<file path="src/rtl/uart_tx_fifo.sv">
// ============================================================================
// uart_tx_fifo : byte FIFO feeding an 8N1 serial transmitter, LSB first.
// UART_PARITY_EN adds an even-parity bit.              Rev 1.0
// ============================================================================
`default_nettype none

module uart_tx_fifo #(
  parameter int CLKS_PER_BIT = 5208,
  parameter int FIFO_DEPTH   = 4
) (
  input  logic                        clk,
  input  logic                        rst,
  input  logic                        wr_en,
  input  logic [7:0]                  wr_data,
  output logic                        full,
  output logic [$clog2(FIFO_DEPTH):0] level,
  output logic                        bussy,
  output logic                        tx
);

  localparam int PW = $clog2(FIFO_DEPTH);
  localparam int LW = PW + 1;
  localparam int CW = $clog2(CLKS_PER_BIT);
  localparam logic [CW-1:0] C_CNT_MAX  = CW'(CLKS_PER_BIT - 1);
  localparam logic [LW-1:0] C_LVL_FULL = LW'(FIFO_DEPTH);

  typedef enum logic [2:0] {
    S_IDLE   = 3'd0,
    S_START  = 3'd1,
    S_DATA   = 3'd2,
`ifdef UART_PARITY_EN
    S_PARITY = 3'd3,
`endif
    S_STOP   = 3'd4
  } state_t;

  state_t          r_state;
  logic [CW-1:0]   r_cnt;
  logic [2:0]      r_idx;
  logic [7:0]      r_shift;
  logic [PW-1:0]   r_wptr;
  logic [PW-1:0]   r_rptr;
  logic [LW-1:0]   r_level;
  logic            r_bussy;
  logic            r_tx;
  logic [7:0]      r_mem [FIFO_DEPTH];

  logic            w_push;
  logic            w_pop;
  logic            w_bit_done;

  // Full is taken from the pre-pop level, so a write on a pop edge is still dropped.
  assign full       = (r_level == C_LVL_FULL);
  assign level      = r_level;
  assign bussy      = r_bussy;
  assign tx         = r_tx;
  assign w_push     = wr_en && !full;
  assign w_pop      = (r_state == S_IDLE) && (r_level != '0);
  assign w_bit_done = (r_cnt == C_CNT_MAX);

  always_ff @(posedge clk) begin
    if (w_push) begin
      r_mem[r_wptr] <= wr_data;
    end
  end

  always_ff @(posedge clk or posedge rst) begin
    if (rst) begin
      r_state <= S_IDLE;
      r_cnt   <= '0;
      r_idx   <= '0;
      r_shift <= '0;
      r_wptr  <= '0;
      r_rptr  <= '0;
      r_level <= '0;
      r_bussy <= 1'b0;
      r_tx    <= 1'b1;
    end else begin
      r_bussy <= (r_state != S_IDLE) || (r_level != '0);

      if (w_push) begin
        r_wptr <= r_wptr + PW'(1);
      end
      if (w_pop) begin
        r_rptr <= r_rptr + PW'(1);
      end
      case ({w_push, w_pop})
        2'b10:   r_level <= r_level + LW'(1);
        2'b01:   r_level <= r_level - LW'(1);
        default: r_level <= r_level;
      endcase

      // tx follows the state one cycle later, keeping the line glitch-free.
      case (r_state)
        S_IDLE: begin
          r_tx  <= 1'b1;
          r_cnt <= '0;
          r_idx <= '0;
          if (w_pop) begin
            r_shift <= r_mem[r_rptr];
            r_state <= S_START;
          end
        end
        S_START: begin
          r_tx <= 1'b0;
          if (w_bit_done) begin
            r_cnt   <= '0;
            r_idx   <= '0;
            r_state <= S_DATA;
          end else begin
            r_cnt <= r_cnt + CW'(1);
          end
        end
        S_DATA: begin
          r_tx <= r_shift[r_idx];
          if (w_bit_done) begin
            r_cnt <= '0;
            if (r_idx == 3'd7) begin
`ifdef UART_PARITY_EN
              r_state <= S_PARITY;
`else
              r_state <= S_STOP;
`endif
            end else begin
              r_idx <= r_idx + 3'd1;
            end
          end else begin
            r_cnt <= r_cnt + CW'(1);
          end
        end
`ifdef UART_PARITY_EN
        S_PARITY: begin
          r_tx <= ^r_shift;
          if (w_bit_done) begin
            r_cnt   <= '0;
            r_state <= S_STOP;
          end else begin
            r_cnt <= r_cnt + CW'(1);
          end
        end
`endif
        S_STOP: begin
          r_tx <= 1'b1;
          if (w_bit_done) begin
            r_cnt   <= '0;
            r_state <= S_IDLE;
          end else begin
            r_cnt <= r_cnt + CW'(1);
          end
        end
        default: begin
          r_tx    <= 1'b1;
          r_cnt   <= '0;
          r_state <= S_IDLE;
        end
      endcase
    end
  end

endmodule

`default_nettype wire

</file>
<file path="config.mk">
export PLATFORM = ihp-sg13g2
export DESIGN_NAME = uart_tx_fifo
export DESIGN_NICKNAME = d
export VERILOG_FILES = /design/src/rtl/uart_tx_fifo.sv
export SDC_FILE = /design/constraint.sdc
export NUM_CORES = 1
export LEC_CHECK = 0
export ABC_AREA = 1
export BUFFER_PORTS_ARGS = -buffer_cell sg13g2_buf_2
export CORE_MARGIN = 25
export CORE_UTILIZATION = 40
export CTS_BUF_LIST = sg13g2_buf_8
export CTS_CLUSTER_DIAMETER = 40
export DETAILED_ROUTE_END_ITERATION = 8
export SLEW_MARGIN = 30
export SYNTH_ARGS = -nofsm -noshare
export SYNTH_HDL_FRONTEND = slang
export SYNTH_SLANG_ARGS = --single-unit
</file>
<file path="constraint.sdc">
create_clock -name clk -period 1.7 [get_ports clk]
set_input_delay 0.255 -clock clk [delete_from_list [all_inputs] [get_ports clk]]
set_output_delay 0.255 -clock clk [all_outputs]
set_load 0.02 [all_outputs]
</file>
==> results of run 1 <==
[state kept, by name, summed over array words and instances (netlist names)]
name / flops
level: 3
r_mem: 32
r_cnt: 13
r_wptr: 2
bussy: 1
r_rptr: 2
tx: 1
r_state: 3
r_shift: 8
r_idx: 3
[final cells by class]
cell class	instances	area, um2
multi-input cells	228	2040
inverters	51	278
clock inverters	12	65.3
repair buffers	38	305
flip-flops and latches	68	3330
tie cells	32	232
clock buffers	17	401
fillers	837	7350
[logic make-up (layout without fill, tap and decap cells)]
family	count (synthesis)	in the layout
compound gates	88	88
xor+xnor	4	4
buf+inv	64	118
flops	68	68
mux	8	8
other cells	1	32
simple gates	128	128
[cell usage in the layout (no fill, tap or decap), drive strengths merged]
master	netlist	layout
nor3	15	15
and2	1	1
a221oi	1	1
a21oi	16	16
nand4	4	4
nand3	10	10
dfrbpq	68	68
nor2	27	27
nor2b	3	3
and3	1	1
xnor2	3	3
inv	51	63
o21ai	70	70
buf	13	55
tiehi	1	32
a21o	1	1
xor2	1	1
mux2	8	8
nand2	64	64
nand2b	3	3
[power by group]
group          total [mW]  internal (mW)  switching (mW)
Combinational       0.587          0.240           0.347
Sequential           2.85           2.70           0.144
Clock                1.19          0.747           0.446
[worst max-delay path, stage by stage, from the launching register on]
cell      delay [ns]
dfrbpq_1        0.22
nor2_1          0.09
nand2_1         0.06
nand2_1         0.12
inv_1           0.14
nand3_1         0.33
buf_1           0.19
o21ai_1         0.10
[layer usage]
metal | GRT usage, % | up-vias | part of all wire [%]
Metal1 | - | 1361 | -
Metal2 | 10.4 | 1072 | 52
Metal3 | 7.46 | 34 | 47
Metal4 | 0 | 0 | 1.5
Metal5 | 0 | - | 0
[synthesized netlist by cell type (2+ instances only)]
master / n
a21oi_1: 16
buf_1: 8
buf_2: 5
dfrbpq_1: 68
inv_1: 51
mux2_1: 8
nand2_1: 64
nand2b_1: 3
nand3_1: 10
nand4_1: 4
nor2_1: 26
nor2b_1: 2
nor3_1: 13
nor3_2: 2
o21ai_1: 70
xnor2_1: 3
[path summary, 6_finish.rpt]
| path | startpoint | endpoint | cells after the start |
|---|---|---|---|
| setup / recovery | level[0] | r_mem[3][2] | 7 |
| hold / removal | wr_data[5] | r_mem[1][5] | 3 |
| setup reg to reg | level[0] | r_mem[3][2] | 7 |
| hold reg to reg | r_rptr[1] | r_rptr[1] | 1 |
| max in group asynchronous | rst | r_cnt[6] | 4 |
| min in group asynchronous | rst | r_shift[5] | 2 |
==> flow_metrics.py, run 1 <==
metrics = {
    "logic_synthesis": {
        "ys_dominant_reg_cell": "dfrbpq_1",
        "synth_cell_types": 24,
        "yosys.area_share.simple_pct": 17.9,
        "synth_compound_area_share_pct": 14.0,
        "yosys_warnings": 1,
        "synth_largest_area_cell": "dfrbpq_1",
        "netlist_area_um2": 5760,
        "syn_area_per_cell_um2": 16.0,
        "syn_inst": 361,
        "synth_comb_area_leader": "simple AND/OR/NAND/NOR gates",
        "synthTopCellsByArea": "dfrbpq_1 58%, o21ai_1 11%, nand2_1 8.1%",
        "ys_seq_area_share_pct": 57.8,
        "synth_xor_area_share_pct": 1.01,
        "synth_top_cell_area_share_pct": 57.8,
        "muxShareOfSynthArea_pct": 2.52,
        "synth_seq_cells": 68,
    },
    "global_routing": {
        "antenna_found_initial": 0,
        "grt_usage_pct": 4.39,
        "grt_pass1_wl_um": 14400,
        "grt_overflow": 0,
        "grt_max_degree": 17,
        "grt_pass1_vias": 2530,
    },
    "pwr": {
        "p_per_area_nw_per_um2": 696,
        "vdd_ir_drop_max_v": 0.00703,
        "p_leak_nw": 490,
        "total_power_mw": 4.63,
    },
    "clock_tree": {
        "postCtsSetupRepairBufs": 0,
        "post_cts_resized": 0,
        "cts_tree": "done",
        "clock_path_buffers": 2,
        "numClockSinks": 68,
        "worstSkewPairLatency_ns": 0.22,
        "h-tree-depth": 4,
        "clk_root_buffer_cell": "buf_8",
        "path_clk_slew_ns": 0.03,
        "cts_buffers": 17,
        "hold_buffers": 0,
    },
    "placement": {
        "place.detailed.hpwl_um": 6360,
        "portBuffers": 16,
        "place_area_um2": 6190,
        "pre_cts_ws_ns": 0.327,
        "dp.cells": 417,
        "gp_congestion": 0.473,
    },
    "routing": {
        "drt-initial-drc-count": 108,
        "drc": 0,
        "wl_per_cell_um": 18.8,
        "first_pass_iters": 4,
        "ant_nets": 0,
        "drt-total-wl_um": 8400,
        "wl_metal3_um": 3940,
        "wl_metal4_um": 130,
        "via_per_inst": 5.53,
        "wl_metal2_um": 4330,
        "vias": 2467,
    },
    "sta": {
        "skew_ns": 0.00254,
        "post-route-min-period_ns": 1.38,
        "min_period_over_period_pct": 81.0,
        "setup_tns_ns": 0,
        "slew_violations": 0,
        "drv_fanout": 1,
        "slew_headroom_pct": 86.1,
        "whs_ns": 0.271,
        "hold_violations": 0,
        "setup_ws_ns": 0.323,
        "fmax_mhz": 726,
        "rsz0062_at_grt": "false",
        "worst_pin_slew_ns": 0.349,
        "finalSetupViolCount": 0,
    },
    "floorplanning": {
        "placementRows": 31,
        "core_area_um2": 14000,
        "die_h_um": 170,
        "io_pins": 17,
        "die_area_um2": 28900,
        "start_util_pct": 41.1,
        "fp.dieW_um": 170,
        "tapcell.inserted": 0,
    },
    "layout": {
        "areaGrowthSynthToFinish_pct": 15.5,
        "fin_cells": 446,
        "final_area_um2": 6650,
        "drive_above_1_share_pct": 8.30,
        "nets": 447,
        "antenna_cells": 0,
        "utilization_pct": 47.5,
    },
    "critical_path": {
        "path_class": "reg -> reg",
        "crit_fanout": 8,
        "critical_path_required_ns": 1.79,
        "start_kind": "register",
        "critPathCaptureType": "register",
        "rrSetupSlack_ns": 0.32,
        "critPathArrivalTime_ns": 1.47,
    },
    "worst_hold_path": {
        "hold_path_class": "in -> reg",
    },
    "flow_run": {
        "drv_cap": 0,
    },
    "status": {
        "violations": "fanout limit",
        "status": "finished, violations left",
    },
}
Power figures use the tool's default switching activity.
==> run 2: changes to the inputs <==
--- a/config.mk
+++ b/config.mk
@@ -5,7 +5,7 @@
 export SDC_FILE = /design/constraint.sdc
 export NUM_CORES = 1
 export LEC_CHECK = 0
-export ABC_AREA = 1
+export ABC_AREA = 0
 export BUFFER_PORTS_ARGS = -buffer_cell sg13g2_buf_2
 export CORE_MARGIN = 25
 export CORE_UTILIZATION = 40
==> constraint.sdc (replaced) <==
create_clock -name clk -period 1.35 [get_ports clk]
set_input_delay 0.2025 -clock clk [delete_from_list [all_inputs] [get_ports clk]]
set_output_delay 0.2025 -clock clk [all_outputs]
set_load 0.02 [all_outputs]
==> run 2 against run 1 <==
  * The run still ends with fanout limit unresolved
  * Cell count decreased by 23%
  * Combinational power increased to 2.9 times the previous value
  * Count of clock-buffer cells in the layout unchanged
  * Non-clock buffer count decreased by 1
  * Cell area increased by 1.4%
  * Critical path depth decreased by 3
  * Clock skew increased by 0.0026 ns
  * Utilization increased by 0.075 points
  * Largest cell class unchanged
==> flow_metrics.py, run 2 <==
metrics = {
    "pwr": {
        "p_per_area_nw_per_um2": 1090,
        "p_leak_nw": 505,
        "vdd_ir_drop_max_v": 0.00912,
    },
    "clock_tree": {
        "postCtsSetupRepairBufs": 0,
        "worstSkewPairLatency_ns": 0.22,
        "clk_root_buffer_cell": "buf_8",
        "hold_buffers": 0,
        "clock_path_buffers": 2,
        "h-tree-depth": 4,
        "path_clk_slew_ns": 0.03,
        "post_cts_resized": 0,
        "cts_buffers": 17,
        "numClockSinks": 68,
        "cts_tree": "done",
    },
    "floorplanning": {
        "fp.dieW_um": 172,
        "tapcell.inserted": 0,
        "start_util_pct": 41.8,
        "io_pins": 17,
        "core_area_um2": 14200,
        "placementRows": 31,
        "die_h_um": 172,
        "die_area_um2": 29500,
    },
    "global_routing": {
        "antenna_found_initial": 0,
        "grt_pass1_wl_um": 13600,
        "grt_max_degree": 17,
        "grt_overflow": 0,
        "grt_pass1_vias": 2171,
        "grt_usage_pct": 4.13,
    },
    "placement": {
        "gp_congestion": 0.479,
        "place.detailed.hpwl_um": 6020,
        "dp.cells": 315,
        "portBuffers": 16,
    },
    "critical_path": {
        "critPathTopFamily": "simple AND/OR/NAND/NOR gates",
        "path_class": "reg -> reg",
        "r2r_start": "r_cnt[1]",
        "slowest_delay_ns": 0.23,
        "critPathCaptureType": "register",
        "critPathArrivalTime_ns": 1.23,
        "crit_fanout": 7,
        "rr_worst_depth": 4,
        "rrSetupSlack_ns": 0.23,
        "critical_path_required_ns": 1.46,
        "path_buf_inv": 0,
        "cp_cell_sequence": "and4_1 > and3_2 > a21o_1 > mux2_1",
        "start_kind": "register",
        "r2r-end": "r_state[2]",
        "cpMaxStageDelayCell": "dfrbpq_1",
        "crit_cells": 4,
    },
    "logic_synthesis": {
        "netlist_area_um2": 5920,
        "ys_dominant_reg_cell": "dfrbpq_1",
        "ys_seq_area_share_pct": 56.3,
        "synth_compound_area_share_pct": 3.25,
        "synth_xor_area_share_pct": 4.66,
        "yosys_warnings": 1,
        "syn_inst": 261,
        "syn_area_per_cell_um2": 22.7,
        "synth_seq_cells": 68,
        "synth_cell_types": 37,
        "synth_comb_area_leader": "multiplexers",
        "synth_most_common_cell": "dfrbpq_1",
        "synthTopCellsByCount": "68 x dfrbpq_1, 42 x mux2_1, 20 x nor2_1",
        "synth_top_cell_area_share_pct": 56.3,
        "muxShareOfSynthArea_pct": 19.3,
        "yosys.area_share.simple_pct": 12.2,
        "synthTopCellsByArea": "dfrbpq_1 56%, mux2_1 13%, mux4_1 6.4%",
        "synth_largest_area_cell": "dfrbpq_1",
    },
    "routing": {
        "first_pass_iters": 4,
        "vias": 2011,
        "drc": 0,
        "ant_nets": 0,
        "via_per_inst": 5.85,
        "drt-initial-drc-count": 76,
        "drt-total-wl_um": 8200,
        "wl_per_cell_um": 23.8,
    },
    "layout": {
        "layout_common_cells": "68 x dfrbpq_1, 42 x mux2_1, 32 x tiehi",
        "top_regs": "r_mem x32, r_cnt x13, r_shift x8",
        "final_common_cell": "dfrbpq_1",
        "top_register": "r_mem",
        "areaGrowthSynthToFinish_pct": 13.8,
        "fin_cells": 344,
        "drive_above_1_share_pct": 13.7,
        "nets": 345,
        "antenna_cells": 0,
        "largest_reg_flops": 32,
    },
    "sta": {
        "setup_tns_ns": 0,
        "skew_ns": 0.00512,
        "finalSetupViolCount": 0,
        "fmax_mhz": 895,
        "slew_headroom_pct": 88.9,
        "rsz0062_at_grt": "false",
        "hold_violations": 0,
        "drv_fanout": 1,
        "whs_ns": 0.192,
        "slew_violations": 0,
        "post-route-min-period_ns": 1.12,
        "worst_pin_slew_ns": 0.277,
        "min_period_over_period_pct": 82.8,
    },
    "worst_hold_path": {
        "hold_path_class": "in -> reg",
        "holdPathEnd": "r_mem[1][2]",
        "hold_depth": 2,
        "hold_start": "wr_data[2]",
    },
    "status": {
        "status": "finished, violations left",
        "violations": "fanout limit",
    },
    "flow_run": {
        "drv_cap": 0,
    },
}
run 2: cell types whose count changed after synthesis, moves of 3 or more:
cell,before,now
a21oi_1,16,3
buf_1,8,5
inv_1,51,10
mux2_1,8,42
mux4_1,0,10
nand2_1,64,12
nand3_1,10,7
nor2_1,26,20
nor3_1,13,9
nor4_1,0,4
o21ai_1,70,11
xnor2_1,3,12
xor2_1,1,7
run 2: how the worst max path moves through the flow:
stage,startpoint,to
floorplan,level[0],r_mem[0][0]
global placement,r_cnt[1],r_state[2]
detailed placement,r_cnt[0],r_state[2]
CTS,r_cnt[0],r_state[2]
global route,level[1],r_mem[2][1]
finish,r_cnt[1],r_state[2]
run 2: cell type report:
class / instances / area, um2
Fill cell: 787 / 7430
Sequential cell: 68 / 3330
Multi-Input combinational cell: 167 / 2330
Clock buffer: 17 / 401
Timing Repair Buffer: 37 / 308
Tie cell: 32 / 232
Inverter: 11 / 72.6
Clock inverter: 12 / 65.3
run 2: power by group:
| group | switching (mW) | internal (mW) |
|---|---|---|
| Clock | 0.560 | 0.941 |
| Sequential | 0.339 | 3.84 |
| Combinational | 0.647 | 1.05 |
run 2: worst register-to-register path, stage by stage (launching register included):
cell      delay (ns)
dfrbpq_1        0.23
and4_1          0.20
and3_2          0.19
a21o_1          0.20
mux2_1          0.19
run 2: cell families after synthesis:
group,after synthesis
AO/OA/AOI/OAI,19
flip-flops,68
other,1
AND/OR/NAND/NOR,77
XOR/XNOR,19
multiplexers,52
buffers and inverters,25
run 2: per-layer routing:
| metal | up-vias | track usage, % | routed length, um |
|---|---|---|---|
| Metal3 | 20 | 6.61 | 3520 |
| Metal1 | 1118 | - | - |
| Metal5 | - | 0 | 0 |
| Metal4 | 0 | 0 | 65 |
| Metal2 | 873 | 10.3 | 4610 |
run 2: stage by stage:
step	setup WS [ns]	power [mW]	util (%)	instance area, um2
2_1_floorplan	0.146	5.60	-	6150
3_3_place_gp	0.233	5.87	44.3	6280
3_5_place_dp	0.228	5.93	44.3	6280
4_1_cts	0.225	7.44	47.6	6740
5_1_grt	0.139	7.74	47.6	6740
6_report	0.232	7.37	47.6	6740
==> run 3: changes to the inputs <==
==> constraint.sdc (replaced) <==
create_clock -name clk -period 0.9 [get_ports clk]
set_input_delay 0.135 -clock clk [delete_from_list [all_inputs] [get_ports clk]]
set_output_delay 0.135 -clock clk [all_outputs]
set_load 0.02 [all_outputs]
==> run 3 against run 2 <==
  * The run ends with fanout limit, setup timing unresolved
  * Global-route usage grew 0.48 points
  * Sequential share of layout area shrank 4.3 points
  * Register-to-register slack lost 0.32 ns
  * Utilization grew 4.9 points
  * Wire length grew 12%
  * Maximum frequency grew 13%
==> flow_metrics.py, run 3 (synthesized netlist as in run 2, its figures left out) <==
metrics = {
    "critical_path": {
        "critPathCaptureType": "register",
        "critical_path_required_ns": 1.01,
        "r2r_start": "r_cnt[1]",
        "cpMaxStageDelayCell": "dfrbpq_2",
        "critPathTopFamily": "simple AND/OR/NAND/NOR gates",
        "slowest_delay_ns": 0.19,
        "path_class": "reg -> reg",
        "cp_cell_sequence": "and4_1 > and3_2 > a21o_1 > mux2_1",
        "path_buf_inv": 0,
        "cp-startpoint": "r_cnt[1]",
        "crit_fanout": 3,
        "critPathArrivalTime_ns": 1.10,
        "start_kind": "register",
    },
    "placement": {
        "place.detailed.hpwl_um": 6490,
        "dp.cells": 347,
        "gp_congestion": 0.481,
        "portBuffers": 16,
        "place_area_um2": 6690,
    },
    "routing": {
        "drc": 0,
        "vias": 2135,
        "drt-total-wl_um": 9170,
        "ant_nets": 0,
        "via_per_inst": 5.49,
        "first_pass_iters": 4,
        "wl_per_cell_um": 23.6,
        "drt-initial-drc-count": 83,
    },
    "global_routing": {
        "grt_pass1_wl_um": 15100,
        "grt_overflow": 0,
        "antenna_found_initial": 0,
        "grt_max_degree": 17,
        "grt_pass1_vias": 2403,
        "grt_usage_pct": 4.61,
    },
    "floorplanning": {
        "fp.dieW_um": 172,
        "die_area_um2": 29500,
        "core_area_um2": 14200,
        "die_h_um": 172,
        "placementRows": 31,
        "io_pins": 17,
        "start_util_pct": 41.8,
        "tapcell.inserted": 0,
    },
    "layout": {
        "final_area_um2": 7430,
        "top_regs": "r_mem x32, r_cnt x13, r_shift x8",
        "fin_cells": 389,
        "areaGrowthSynthToFinish_pct": 25.5,
        "largest_reg_flops": 32,
        "top_register": "r_mem",
        "fillers": 768,
        "antenna_cells": 0,
        "final_common_cell": "dfrbpq_1",
        "drive_above_1_share_pct": 25.7,
        "nets": 387,
        "layout_common_cells": "58 x dfrbpq_1, 42 x mux2_1, 35 x buf_1",
    },
    "pwr": {
        "p_leak_nw": 470,
        "vdd_ir_drop_max_v": 0.0162,
        "p_per_area_nw_per_um2": 1560,
        "total_power_mw": 11.6,
    },
    "clock_tree": {
        "cts_buffers": 17,
        "hold_buffers": 0,
        "numClockSinks": 68,
        "clock_path_buffers": 2,
        "path_clk_slew_ns": 0.03,
        "cts_tree": "done",
        "clk_root_buffer_cell": "buf_8",
        "h-tree-depth": 4,
        "worstSkewPairLatency_ns": 0.23,
    },
    "worst_hold_path": {
        "hold_start": "wr_data[4]",
        "hold_path_class": "in -> reg",
    },
    "sta": {
        "setup_ws_ns": -0.0896,
        "post-route-min-period_ns": 0.990,
        "slew_violations": 0,
        "setup_tns_ns": -0.656,
        "worst_pin_slew_ns": 0.193,
        "hold_violations": 0,
        "drv_fanout": 1,
        "slew_headroom_pct": 92.3,
        "rsz0062_at_grt": "true",
        "min_period_over_period_pct": 110,
        "skew_ns": 0.00799,
        "finalSetupViolCount": 13,
        "fmax_mhz": 1010,
    },
    "status": {
        "violations": "fanout limit, setup timing",
        "status": "finished, violations left",
    },
    "flow_run": {
        "drv_cap": 0,
    },
}
-- run 3: cell count changes in the layout (fill, tap and decap cells not counted), moves of 3 or more --
cell      delta
buf_1       +20
buf_2        +8
buf_4        +3
buf_8       +11
dfrbpq_1    -10
dfrbpq_2    +10
nor2_1       -6
nor2_2       +6
nor3_1       -8
nor3_2       +8
nor4_1       -4
nor4_2       +4
-- run 3: where the power goes --
group / internal (mW) / switching [mW]
logic: 1.93 / 1.15
registers: 5.78 / 0.445
clock network: 1.42 / 0.884
total: 9.13 / 2.48
-- run 3: what timing repair did --
item | in CTS | in global routing
cloned | 0 | 0
setup endpoints to repair | 40 | 64
pin swaps | 15 | 10
resized for setup | 8 | 24
setup buffers | 8 | 2
-- run 3: worst paths after layout --
check,endpoint,slack [ns],cells after the start
max,r_state[2],-0.09,4
min,r_mem[3][4],0.12,2
max reg2reg,r_state[2],-0.09,4
min reg2reg,r_mem[3][0],0.32,1
max in group asynchronous,r_cnt[3],0.50,3
min in group asynchronous,r_cnt[4],0.18,2
-- run 3: area by class of cell --
class | count | area [um2] | area share, %
tie | 32 | 232 | 3.13
clock buffer | 17 | 401 | 5.40
inverter | 11 | 74.4 | 1.00
timing repair buffer | 79 | 829 | 11.2
clock inverter | 15 | 81.6 | 1.10
sequential | 68 | 3350 | 45.1
multi-input combinational | 167 | 2460 | 33.1
-- run 3: routing by layer --
layer | vias up | wire [um] | track usage, % | part of all wire (%)
Metal1 | 1198 | - | - | -
Metal2 | 928 | 5290 | 11.8 | 58
Metal3 | 9 | 3810 | 7.13 | 42
Metal4 | 0 | 64 | 0 | 0.70
Metal5 | - | 0 | 0 | 0
-- run 3: through the flow --
stage | setup slack (ns) | util (%) | hold WS (ns)
finish | -0.0896 | 52.4 | 0.122
detailed placement | -0.0904 | 47.2 | 0.310
CTS | -0.0444 | 51.3 | 0.109
global route | -0.133 | 52.4 | 0.110
floorplan | -0.270 | - | 0.264
global placement | -0.0575 | 47.2 | 0.308
